<file path="config.mk">
export PLATFORM = asap7
export DESIGN_NAME = mod_updown_counter
export DESIGN_NICKNAME = d
export VERILOG_FILES = /design/src/rtl/mod_updown_counter.sv
export SDC_FILE = /design/constraint.sdc
export NUM_CORES = 1
export LEC_CHECK = 0
export ABC_CLOCK_PERIOD_IN_PS = 200
export BUFFER_PORTS_ARGS = -buffer_cell BUFx2_ASAP7_75t_R
export CAP_MARGIN = 20
export CELL_PAD_IN_SITES_DETAIL_PLACEMENT = 0
export CELL_PAD_IN_SITES_GLOBAL_PLACEMENT = 2
export CORE_AREA = 1 1 6.7 5.5
export CORNER = BC
export DETAILED_ROUTE_END_ITERATION = 10
export DIE_AREA = 0 0 7.7 6.5
export HOLD_SLACK_MARGIN = 15.0
export PLACE_DENSITY_LB_ADDON = 0.1
export SETUP_SLACK_MARGIN = 40.0
export SYNTH_ARGS = -nofsm -noshare
export SYNTH_HDL_FRONTEND = slang
export SYNTH_SLANG_ARGS = --single-unit
</file>
<file path="constraint.sdc">
# times in ps, capacitances in fF
create_clock -name clk -period 200 [get_ports clk]
set_input_delay 10 -clock clk [delete_from_list [all_inputs] [get_ports clk]]
set_output_delay 10 -clock clk [all_outputs]
set_load 2 [all_outputs]
</file>
<file path="src/rtl/mod_updown_counter.sv">
// rtl/mod_updown_counter.sv - parametrised up/down modulo counter with wrap/saturate and event flags
module mod_updown_counter #(
  parameter int               WIDTH    = 4,
  parameter logic [WIDTH-1:0] MAX_VAL  = {WIDTH{1'b1}},
  parameter bit               SATURATE = 1'b0
) (
  input  logic             clk,
  input  logic             rst,
  input  logic             clr,
  input  logic             load,
  input  logic [WIDTH-1:0] load_val,
  input  logic             en,
  input  logic             up_dn,
  output logic [WIDTH-1:0] count,
  output logic             tc,
  output logic             wrap,
  output logic             sat
);

  localparam logic [WIDTH-1:0] ONE  = WIDTH'(1);
  localparam logic [WIDTH-1:0] ZERO = '0;

  logic [WIDTH-1:0] count_q, count_d;
  logic             wrap_q, wrap_d;
  logic             sat_q, sat_d;
  logic             at_max, at_zero;
  logic             step_up, step_dn;

  assign at_max  = (count_q == MAX_VAL);
  assign at_zero = (count_q == ZERO);

  // A count step only happens when neither clear nor load claims the edge.
  assign step_up = en & ~clr & ~load & up_dn;
  assign step_dn = en & ~clr & ~load & ~up_dn;

  // Terminal count flags the edge that is about to wrap or be blocked.
  assign tc = (step_up & at_max) | (step_dn & at_zero);

  // Next-state: clear beats load beats counting; out-of-range loads clamp to the top.
  always_comb begin
    count_d = count_q;
    wrap_d  = 1'b0;
    sat_d   = 1'b0;
    if (clr) begin
      count_d = ZERO;
    end else if (load) begin
      count_d = (load_val > MAX_VAL) ? MAX_VAL : load_val;
    end else if (step_up) begin
      if (!at_max) begin
        count_d = count_q + ONE;
      end else if (SATURATE) begin
        sat_d = 1'b1;
      end else begin
        count_d = ZERO;
        wrap_d  = 1'b1;
      end
    end else if (step_dn) begin
      if (!at_zero) begin
        count_d = count_q - ONE;
      end else if (SATURATE) begin
        sat_d = 1'b1;
      end else begin
        count_d = MAX_VAL;
        wrap_d  = 1'b1;
      end
    end
  end

  // State register; event flags land in the same cycle as the count they describe.
  always_ff @(posedge clk or negedge rst) begin
    if (!rst) begin
      count_q <= ZERO;
      wrap_q  <= 1'b0;
      sat_q   <= 1'b0;
    end else begin
      count_q <= count_d;
      wrap_q  <= wrap_d;
      sat_q   <= sat_d;
    end
  end

  assign count = count_q;
  assign wrap  = wrap_q;
  assign sat   = sat_q;

endmodule

</file>
Yosys cells after proc, flatten, opt, wreduce, memory -nomap -nowiden. Cells that the tools add are included.

Reduce and logical (&&, ||, !) cells: 2. Add/subtract/negate cells: 2. Eq/ne operators: 1. Mux-type cells: 12. Bitwise operators: 10.

Operators with widths (number): $mux 4 (6); $and 1x1->1 (6); $mux 1 (6); $add 4x1->4 const B (1); $eq 4x4->1 const B (1); $logic_not 4->1 (1); $reduce_bool 4->1 (1); $sub 4x1->4 const B (1); $not 1->1 (3); $or 1x1->1 (1).

Input bits: 10. Output and inout port bits: 7. Word-level logic and storage cells: 29. Flip-flop bits (word level): 5.

Depth between registers and ports, before layout. Gate-level depths: netlist of the first run.

Depth after elaboration: 8. Mapped depth: 5. Mapped depth without buffers: 4.

Worst setup path after synthesis of the first run. Ideal clock, no wire load.

Path kind: register to register. From: register count_q[1] (netlist: count[1]). To: register count_q[3] (netlist: count[3]). Path buffers: 0. Cell stages (with the launch flop): 5. Required time: 194.3 ps. Arrival time: 153.0 ps. Clock period less this slack: 158.7 ps. Setup time: 5.7 ps. Path slack: 41.3 ps. Path through: DFFASRHQNx1 -> OR3x2 -> OA211x2 -> AO32x1 -> AO32x1.

Longest elaborated chain between the ends: 6. Elaborated cells between the ends (all ways): 10. Those cells by class: add/sub (2); eq/ne (1); mux (6); reduce/logical (1).

RTL lines: from (decl) (line 23) `logic [WIDTH-1:0] count_q, count_d;`; from (signal assigned) (line 76) `count_q <= count_d;`; $sub 4x1->4 / $logic_not 4->1 (equally long branches) (line 59, 30); $mux 4 (line 58) `if (!at_zero) begin`; $mux 4 (line 57) `end else if (step_dn) begin`; $mux 4 * (line 48) `end else if (step_up) begin`; $mux 4 * (line 46) `end else if (load) begin`; $mux 4 * (line 44) `if (clr) begin`.

Mark *: on every way between the ends. The rest lies on a longest branch, timed or not. The select of a mux whose other input is x is not followed. A chain may end at the register's enable or synchronous reset.

Worst setup path after layout of the first run.
From: register count_q[0] (netlist: count[0]). To: output port tc.

Longest elaborated chain between the ends: 3. Elaborated cells between the ends (all ways): 5. Those cells by class: eq/ne (1); bitwise (3); reduce/logical (1).

RTL lines: $eq 4x4->1 / $logic_not 4->1 (equally long branches) (line 29, 30); $and 1x1->1 (line 37) `assign tc = (step_up & at_max) | (step_dn & at_zero);`; $or 1x1->1 * (line 37); to (decl) (line 15) `output logic tc,`.

Mark *: on every way between the ends. The rest lies on a longest branch, timed or not.

==> results of run 1 <==
-- worst paths after layout --
check	from	endpoint	slack [ps]	cells after the start
min	clr	count[2]	16	4
min reg2reg	count[2]	count[2]	54	2
max reg2reg	count[1]	count[3]	41	5
min in group asynchronous	rst	count[2]	25	5
max in group asynchronous	rst	count[1]	163	5
max	count[0]	tc	33	5
-- per-layer routing --
layer	up-vias	wire length (microns)	GRT usage (%)
M3	39	59	7.088
M2	309	59	8.906
M4	7	19	1.997
M7	-	0	0
M1	254	-	-
M5	0	7	2.163
M6	0	0	0
-- critical path: stages (launching register included) --
cell and delay (ps):
DFFASRHQNx1 42, BUFx3 16, AND5x1 25, AO21x1 12, AND3x1 20, BUFx3 15
-- cell usage after synthesis --
cell | number | area share, %
AO32x1 | 2 | 3.5
BUFx2 | 2 | 2.2
BUFx3 | 2 | 2.6
AND5x1 | 1 | 1.7
XNOR2x2 | 4 | 9.6
OAI22x1 | 1 | 2.2
NOR2x1 | 2 | 2.6
AND2x2 | 3 | 3.9
AND4x2 | 1 | 1.7
OA211x2 | 2 | 3.5
TIELOx1 | 1 | 0.65
OA21x2 | 1 | 1.5
OAI21x1 | 2 | 3.5
TIEHIx1 | 1 | 0.65
INVx1 | 9 | 5.9
AND3x1 | 1 | 1.3
OR3x2 | 1 | 1.5
DFFASRHQNx1 | 5 | 28
AOI211x1 | 1 | 2.6
NAND2x1 | 6 | 7.8
BUFx6f | 1 | 2.2
AO21x1 | 4 | 5.2
OR3x1 | 4 | 5.2
-- state kept, by name (all words and copies together), names as in the netlist --
name	cells
count	4
wrap	1
-- final cells by class --
type / count / area (sq um)
fillers: 137 / 14.22
inverters: 9 / 0.3937
well taps: 32 / 0.9331
clock buffers: 4 / 0.2916
flip-flops and latches: 5 / 1.895
tie cells: 6 / 0.2624
repair buffers: 34 / 2.595
multi-input cells: 36 / 3.907
-- cell families after synthesis --
family                    Yosys count
xor gates and xnor gates            4
DFF                                 5
other                               2
buffers and inverters              14
AOI/OAI and AO/OA                  13
and+or+nand+nor                    19
-- cells in the final DEF, fill, tap and decap left out --
master / Yosys / final
OR3x2: 1 / 1
OA21x2: 1 / 1
NOR2x1: 2 / 2
INVx1: 9 / 9
BUFx2: 2 / 30
BUFx3: 2 / 8
TIELOx1: 1 / 1
AND4x2: 1 / 1
DFFASRHQNx1: 5 / 5
OR3x1: 4 / 4
AND2x2: 3 / 3
AO32x1: 2 / 2
OAI21x1: 2 / 2
NAND2x1: 6 / 5
AND3x1: 1 / 1
OA211x2: 2 / 2
TIEHIx1: 1 / 5
AO21x1: 4 / 4
OAI22x1: 1 / 1
NAND2x2: 0 / 1
XNOR2x2: 4 / 4
AND5x1: 1 / 1
AOI211x1: 1 / 1
-- timing repair --
action / in CTS / in global routing
endpoints found under the setup margin: 2 / 3
endpoints found under the hold margin: 9 / 0
setup buffers: 5 / 0
gates resized for setup: 1 / 1
hold buffers: 12 / 0
pin swaps: 1 / 1
-- metrics by stage --
stage	setup WS [ps]	utilization, %	area (sq um)	std cells	total power (W)
floorplan	41.27	-	6.867	61	0.00007181
CTS	31.46	41.73	10.22	126	0.0001316
global route	26.90	41.96	10.28	126	0.0001376
global placement	38.58	35.12	8.602	105	0.00008158
finish	32.57	41.96	10.28	126	0.0001321
detailed placement	36.81	35.12	8.602	105	0.00008095
-- report_power, final --
| group | switching, W | leakage [nW] | internal, W |
|---|---|---|---|
| combinational | 0.0000268 | 4.95 | 0.0000328 |
| sequential | 0.00000186 | 0.536 | 0.0000289 |
| clock | 0.0000156 | 0.174 | 0.0000262 |
==> metrics, run 1 <==
outcome finished, final reports clean; chip width between 7 and 8 microns; xor/xnor share of the synthesized area 9.586%; clock sink total 5; # rows 16; Clock Skew between 1 and 1.5 ps; number of synthesis warnings 1; CP Capture Type output port; Synth Instances 57; area added between synthesis and finish 53.60%; vias per cell 4.833; final setup vio count 0; vias 609; Fmax 5972 MHz; Die Span Y 6.500 microns; Detailed Route WL 145 microns; register area share after synthesis roughly 28%; post-DP HPWL around 110 microns; share of cells above drive strength 1 a little over half; Final ANT Viol Nets 0; Remaining Overflow, GRT 0; GPL Wtd Cong 0.4710; first-pass GRT wire length between 200 and 300 microns; largest net degree at the start of global routing 10; Mapped Area roughly 6.7 sq um; total of max-cap violations 0; largest family of logic cells by synthesized area simple AND/OR/NAND/NOR gates; Worst Tran Pin Value a little over 30 ps; Tot GR Track Use 4.072%; Final Hold Viols 0; post-route minimum period 167.4 ps; CTS Buf Count 3; Simple-Gate Fraction of Synth Area between 20% and 30%; Hold Path Class input port to register; Routed WL per cell 1.151 microns; Ports 17; Clock Tree Root BUFx2; Peak VDD IR approximately 3.9 mV; CP Max Fanout 2; initial drt markers 31; synthesized area per cell approximately 0.12 sq um; ANT cells 0; TritonCTS clock tree done; post-route clock period utilization a little over four fifths; complex-gate fraction of the synthesized area between 20% and 30%; PortBufs 15; die area between 50 and 60 sq um; Worst-path clk slew slightly above 9 ps; Hold WS 16.24 ps; Synth Register Bits 5; CP arrival 157 ps; Final #Nets ~110; DR DRC count 0; critical path data required time between 150 and 200 ps; number of H-tree levels 1; vias in the first global route 624; P per Cell Area around 13000 nW/um^2; maximum buffer depth of the clock tree 2; relative slew slack 90.38%; Starting Density 27.32%; worst skew pair latency 26 ps; RSZ-0062 raised after global routing yes; core footprint ~24 sq um; LEAKAGE ~5.7 nW; Synth cell types 23; fin. max-slew vios 0; adder-cell share of the synthesized area 0%; 1st-pass router iterations 2; critical path class register to output port; setup TNS 0 ps; Setup crit start kind register
Note: power is estimated with default switching activity, not from simulation.
==> run 2: changes to the inputs <==
Settings changed: ABC_CLOCK_PERIOD_IN_PS 200 to 136, CORE_AREA 1 1 6.7 5.5 to 1 1 7 5.7, DIE_AREA 0 0 7.7 6.5 to 0 0 8 6.7.
Clock period 200 ps to 136 ps, I/O delays scaled along.
==> run 2 against run 1 <==
  * The flow now finishes with violations (negative setup slack)
  * Combinational power is 68% higher
  * Global-route usage is 0.099 points lower
  * First-iteration DRC count is 87% lower
  * Clock skew is 0.17 ps lower
  * Sequential share of layout area is 1.2 points lower
  * Critical path depth stayed put
  * Core utilization is 1.8 points lower
  * Routed wire length is 3.4% higher
  * Setup slack worse by 61 ps
  * Critical path type unchanged
  * Hold slack worse by 5.5 ps
  * Largest power group unchanged
  * Largest cell class unchanged
==> metrics, run 2 (synthesized netlist as in run 1, its figures left out) <==
outcome complete, but fails checks; failing checks negative setup slack; final setup vio count 5 (+5); Non-Filler Instances 130 (+3.2%); commonest non-fill, non-tap cell in the layout BUFx2; PortBufs 15 (unchanged); post-DP HPWL 123.3 microns (+11%); placed cells 111 (+5.7%); Final #Nets 107 (+1.9%); CTS Hold Bufs 11 (-1); number of cells on the critical path 5 (unchanged); number of flip-flops in the largest register 4 (unchanged); Routed WL per cell 1.154 microns (+0.27%); 1st-pass router iterations 2 (unchanged); ANT cells 0 (unchanged); R2R setup slack -23 ps (-64 ps); Peak VDD IR 2.359 mV (-39%); number of H-tree levels 1 (unchanged); die area 53.60 sq um (+7.1%); Tot GR Track Use 3.973% (-0.099 points); vias per cell 4.800 (-0.69%); RSZ-0062 raised after global routing yes; Die Span Y 6.700 microns (+3.1%); R2R Path Start count[1]; CP arrival 158 ps (about the same); R2R cell count 5 (unchanged); CP Capture Point tc; share of cells above drive strength 1 58.33% (+4.1 points); CP Cell Sequence BUFx3 -> AND5x1 -> AO21x1 -> AND3x1 -> BUFx3; final setup margin -28.69 ps (-61.26 ps); initial drt markers 4 (-87%); largest net degree at the start of global routing 9 (-1); post-route clock period utilization 121.1%; Ports 17 (unchanged); clock sink total 5 (unchanged); Most common cell on crit path BUFx3; Worst-path clk slew 9 ps (about the same); CP Capture Type output port; Final Power 0.0002066 W (+56%); post-route minimum period about 160 ps; Final Hold Viols 0 (unchanged); core footprint 27.26 sq um (+11%); crit-path max cell delay 42 ps (about the same); Clock Tree Root BUFx2; Buf/Inv on CP 2 (unchanged); CP startpoint count[0]; Crit-path slowest cell DFFASRHQNx1; CP Max Fanout 2 (unchanged); Setup crit start kind register; worst skew pair latency 26 ps (about the same); Hold Path Class input port to register; LEAKAGE 6.458 nW (+14%); CTS Buf Count 3 (unchanged); Worst Tran Pin Value 27.55 ps (-3.246 ps); worst flop-to-flop path endpoint count[3]; P per Cell Area 18850 nW/um^2 (+47%); commonest non-fill, non-tap cells in the layout 26 x BUFx2, 9 x BUFx3, 6 x INVx1; Fmax 6072 MHz; Crit path max-delay family simple AND/OR/NAND/NOR gates; # rows 17 (+1); TritonCTS clock tree done; critical path data required time 129 ps (-61 ps); vias 624 (+2.5%); Final ANT Viol Nets 0 (unchanged); area added between synthesis and finish 63.84%; relative slew slack 91.39% (+1.0 points); Remaining Overflow, GRT 0 (unchanged); critical path class register to output port; GPL Wtd Cong 0.4631 (-1.7%); vias in the first global route 643 (+3.0%); fin. max-slew vios 0 (unchanged); total of max-cap violations 0 (unchanged); maximum buffer depth of the clock tree 2 (unchanged); Detailed Route WL 150 microns (+3.4%); DR DRC count 0 (unchanged); Starting Density 24.54% (-2.8 points); first-pass GRT wire length 261 microns (-0.38%); Clock Skew 0.8814 ps (-0.1688 ps); chip width 8 microns (+3.9%)
[run 2: cell types whose count changed in the layout (fill, tap and decap cells not counted)]
cell    delta
BUFx2      -4
BUFx3      +1
BUFx6f     +5
INVx1      -3
INVx2      +1
INVx3      +1
INVx5      +1
[run 2: how the worst min path moves through the flow]
stage / cells past startpoint / slack (ps) / from / endpoint
2_1_floorplan: 0 / -10 / rst / count[0]
3_3_place_gp: 1 / 8 / rst / wrap
3_5_place_dp: 1 / 9 / rst / count[1]
4_1_cts: 3 / 11 / load / wrap
5_1_grt: 3 / 12 / en / wrap
6_report: 3 / 11 / load / wrap
[run 2: layout make-up]
class / count / area [sq um]
fill: 147 / 16.30
inverter: 9 / 0.4957
tie: 6 / 0.2624
sequential: 5 / 1.895
tap: 34 / 0.9914
timing repair buffer: 36 / 3.120
clock buffer: 4 / 0.2916
multi-input combinational: 36 / 3.907
[run 2: stage by stage]
step                utilization (%)  setup TNS, ps  area, sq um  hold slack, ps  worst slack (ps)
finish                        40.21         -90.23        10.96           10.73            -28.69
global route                  40.21         -110.8        10.96           11.51            -34.13
CTS                           40.21         -91.18        10.96           11.30            -29.76
detailed placement            33.32         -41.68        9.083           8.708            -12.77
global placement              33.32         -37.61        9.083           8.390            -13.62
floorplan                         -         -38.65        6.882          -10.10            -19.59
[run 2: routing by layer]
layer	vias up	GRT usage (%)	wire length [microns]
M1	258	-	-
M7	-	0	0
M3	32	7.497	62
M6	0	0	0
M5	0	3.179	10
M4	9	1.208	12
M2	325	7.905	64
[run 2: worst register-to-register path, stage delays in order, from the launching register on]
cell         delay (ps)
DFFASRHQNx1          45
OR3x2                29
BUFx3                16
OA211x2              22
AO32x1               21
AO32x1               21
[run 2: repair_timing]
| action | in CTS | in global routing |
|---|---|---|
| setup endpoints to repair | 10 | 10 |
| resized for setup | 18 | 0 |
| pin swaps | 2 | 1 |
| hold endpoints to repair | 9 | 1 |
| setup buffers | 4 | 0 |
[run 2: where the power goes]
group	leakage (nW)	switching, W	total, W	internal (W)
registers	0.536	0.00000297	0.0000455	0.0000425
clock network	0.174	0.0000223	0.0000608	0.0000385
logic	5.75	0.0000425	0.000100	0.0000578
total	6.46	0.0000679	0.000207	0.000139
==> run 3: changes to the inputs <==
Settings changed: ABC_AREA from default to 1, CORE_AREA 1 1 7 5.7 to 1 1 6.9 5.7, DIE_AREA 0 0 8 6.7 to 0 0 7.9 6.7, TNS_END_PERCENT from default to 5.
==> run 3 against run 2 <==
  * Highest routed layer unchanged
  * The flow still finishes with violations (negative setup slack)
  * Setup slack better by 3.6 ps
  * Register-to-register slack better by 10 ps
  * Sequential power is 6.6% higher
  * Non-clock buffer count is 2 lower
  * Design area is 1.9% lower
==> metrics, run 3 <==
Hold WS 16.41 ps (+5.673 ps); maximum buffer depth of the clock tree 2 (unchanged); area added between synthesis and finish 60.79%; share of cells above drive strength 1 54.26% (-4.1 points); Fmax 6210 MHz (+2.3%); Setup crit start kind register; dpl ws -5.574 ps (+7.199 ps); R2R Path Start count[1]; DR DRC count 0 (unchanged); CP arrival 154 ps (-4 ps); number of synthesis warnings 1 (unchanged); area of the multi-input gates 4.141 sq um (+6.0%); final instance area 10.76 sq um (-1.9%); fin. max-slew vios 0 (unchanged); Tot GR Track Use 3.863% (-0.11 points); Hold Path Sink wrap; post-route clock period utilization 118.4% (-2.7 points); M4 usage 2.850% (+1.6 points); die area 52.93 sq um (-1.3%); Starting Density 25.00% (+0.45 points); ranking of synthesized cells by area DFFASRHQNx1 28%, OAI21x1 16%, XOR2x2 7.2%; M3 usage 6.760% (-0.74 points); CP Capture Type output port; Post-synth top flop DFFASRHQNx1; worst flop-to-flop path endpoint count[1]; worst skew pair latency 26 ps (about the same); relative slew slack 89.73% (-1.7 points); hold path cells 3 (unchanged); Routed WL per cell 1.102 microns (-4.5%); vias 555 (-11%); failing checks negative setup slack; ANT cells 0 (unchanged); Remaining Overflow, GRT 0 (unchanged); commonest non-fill, non-tap cell in the layout BUFx2; most frequent cell after synthesis OAI21x1; GRT Max-Usage Layer M2; Final Power 0.0002095 W (+1.4%); RSZ-0062 raised after global routing yes; final setup vio count 4 (-1); Mapped Area 6.692 sq um (unchanged); CTS Buf Count 3 (unchanged); area leader, netlist DFFASRHQNx1; vias per cell 4.336 (-9.7%); P per Cell Area 19470 nW/um^2 (+3.3%); TritonCTS clock tree done; chip width 7.900 microns (-1.2%); clock sink total 5 (unchanged); synthesized area per cell 0.1263 sq um (+7.5%); # fillers 160 (+8.8%); post-DP HPWL 119.6 microns (-3.0%); initial drt markers 1 (-3); final setup margin -25.04 ps (+3.647 ps); vias in the first global route 583 (-9.3%); commonest non-fill, non-tap cells in the layout 29 x BUFx2, 9 x OAI21x1, 8 x BUFx3; PortBufs 15 (unchanged); number of flip-flops in the largest register 4 (unchanged); Peak VDD IR 6.928 mV (+190%); critical path data required time 129 ps (about the same); first-pass GRT wire length 246 microns (-5.7%); Clock Skew 1.225 ps (+0.3435 ps); area share of the largest cell type after synthesis 28.32% (unchanged); largest net degree at the start of global routing 7 (-2); outcome complete, but fails checks; register area 1.895 sq um (unchanged); # rows 17 (unchanged); Detailed Route WL 141 microns (-6.0%); core footprint 26.77 sq um (-1.8%); GPL Wtd Cong 0.4708 (+1.7%); Die Span Y 6.700 microns (unchanged); Final ANT Viol Nets 0 (unchanged); Worst Tran Pin Value 32.87 ps (+5.316 ps); Hold Startpoint en; Final Hold Viols 0 (unchanged); Clock Tree Root BUFx2; GR Util M2 8.517% (+0.61 points); register area share after synthesis 28.32% (unchanged); total of max-cap violations 0 (unchanged); Synth cell types 21 (-8.7%); Ports 17 (unchanged); R2R cell count 6 (+1); Async S/R FF share, synth 100.0% (unchanged); Synth Register Bits 5 (unchanged); Hold Path Class input port to register; LEAKAGE 5.718 nW (-11%); post-route minimum period 161.0 ps (-3.647 ps); critical path class register to output port; Synth Instances 53 (-7.0%); Worst-path clk slew 9 ps (about the same); Placement Cell Area 9.229 sq um (+1.6%); 1st-pass router iterations 2 (unchanged); final core occ 40.20% (about the same); CP Max Fanout 3 (+1); Post-synth top cells 9 x OAI21x1, 7 x INVx1, 5 x DFFASRHQNx1, 4 x NAND2x1, 4 x NOR2x1; number of H-tree levels 1 (unchanged); R2R setup slack -13 ps (+10 ps); Final #Nets 105 (-1.9%)
## run 3: per-layer routing
metal	wire, microns	share of wire [%]
M2	62	44
M3	59	42
M4	13	9.2
M5	6	4.3
M6	0	0
M7	0	0
## run 3: where the power goes
| part | internal [W] | switching (W) |
|---|---|---|
| logic | 0.0000503 | 0.0000500 |
| clock network | 0.0000385 | 0.0000223 |
| registers | 0.0000441 | 0.00000435 |
## run 3: logic make-up (layout without fill, tap and decap cells)
kind of cell	after synthesis	after routing	share of synthesized area, %
xor+xnor	4	4	9.804
compound gates	17	17	28.76
buf+inv	11	48	8.497
flops	5	5	28.32
other cells	2	6	1.307
simple gates	14	14	23.31
## run 3: timing repair
item / CTS / global route
endpoints found under the setup margin: 10 / 10
pin swaps: 4 / 1
hold buffers: 13 / 0
endpoints found under the hold margin: 9 / 0
gates resized for setup: 6 / 0
setup buffers: 2 / 0
## run 3: final cells by class
cell class	count	share of cell area, %
multi-input cells	35	38.48
flip-flops and latches	5	17.62
tie cells	6	2.439
inverters	10	4.743
well taps	34	9.214
repair buffers	34	24.80
clock buffers	4	2.710
## run 3: how the worst max path moves through the flow
stage	from	to	slack (ps)	depth (start not counted)
after floorplan	count[1]	count[3]	-6	6
after global placement	count[0]	tc	-5	5
after detailed placement	count[0]	tc	-6	5
after CTS	count[0]	tc	-27	5
after global routing	count[1]	tc	-31	5
final	count[1]	tc	-25	5
## run 3: per-stage QoR
step,setup TNS (ps),instances
floorplan,-10.95,57
global placement,-9.966,109
detailed placement,-12.37,109
CTS,-47.90,128
global route,-63.33,128
finish,-41.99,128
## run 3: critical path, cell delays in order (launching register included)
cell and delay (ps):
DFFASRHQNx1 48, NOR2x1 16, NAND2x1 12, NOR2x1 11, AO32x1 26, BUFx3 16
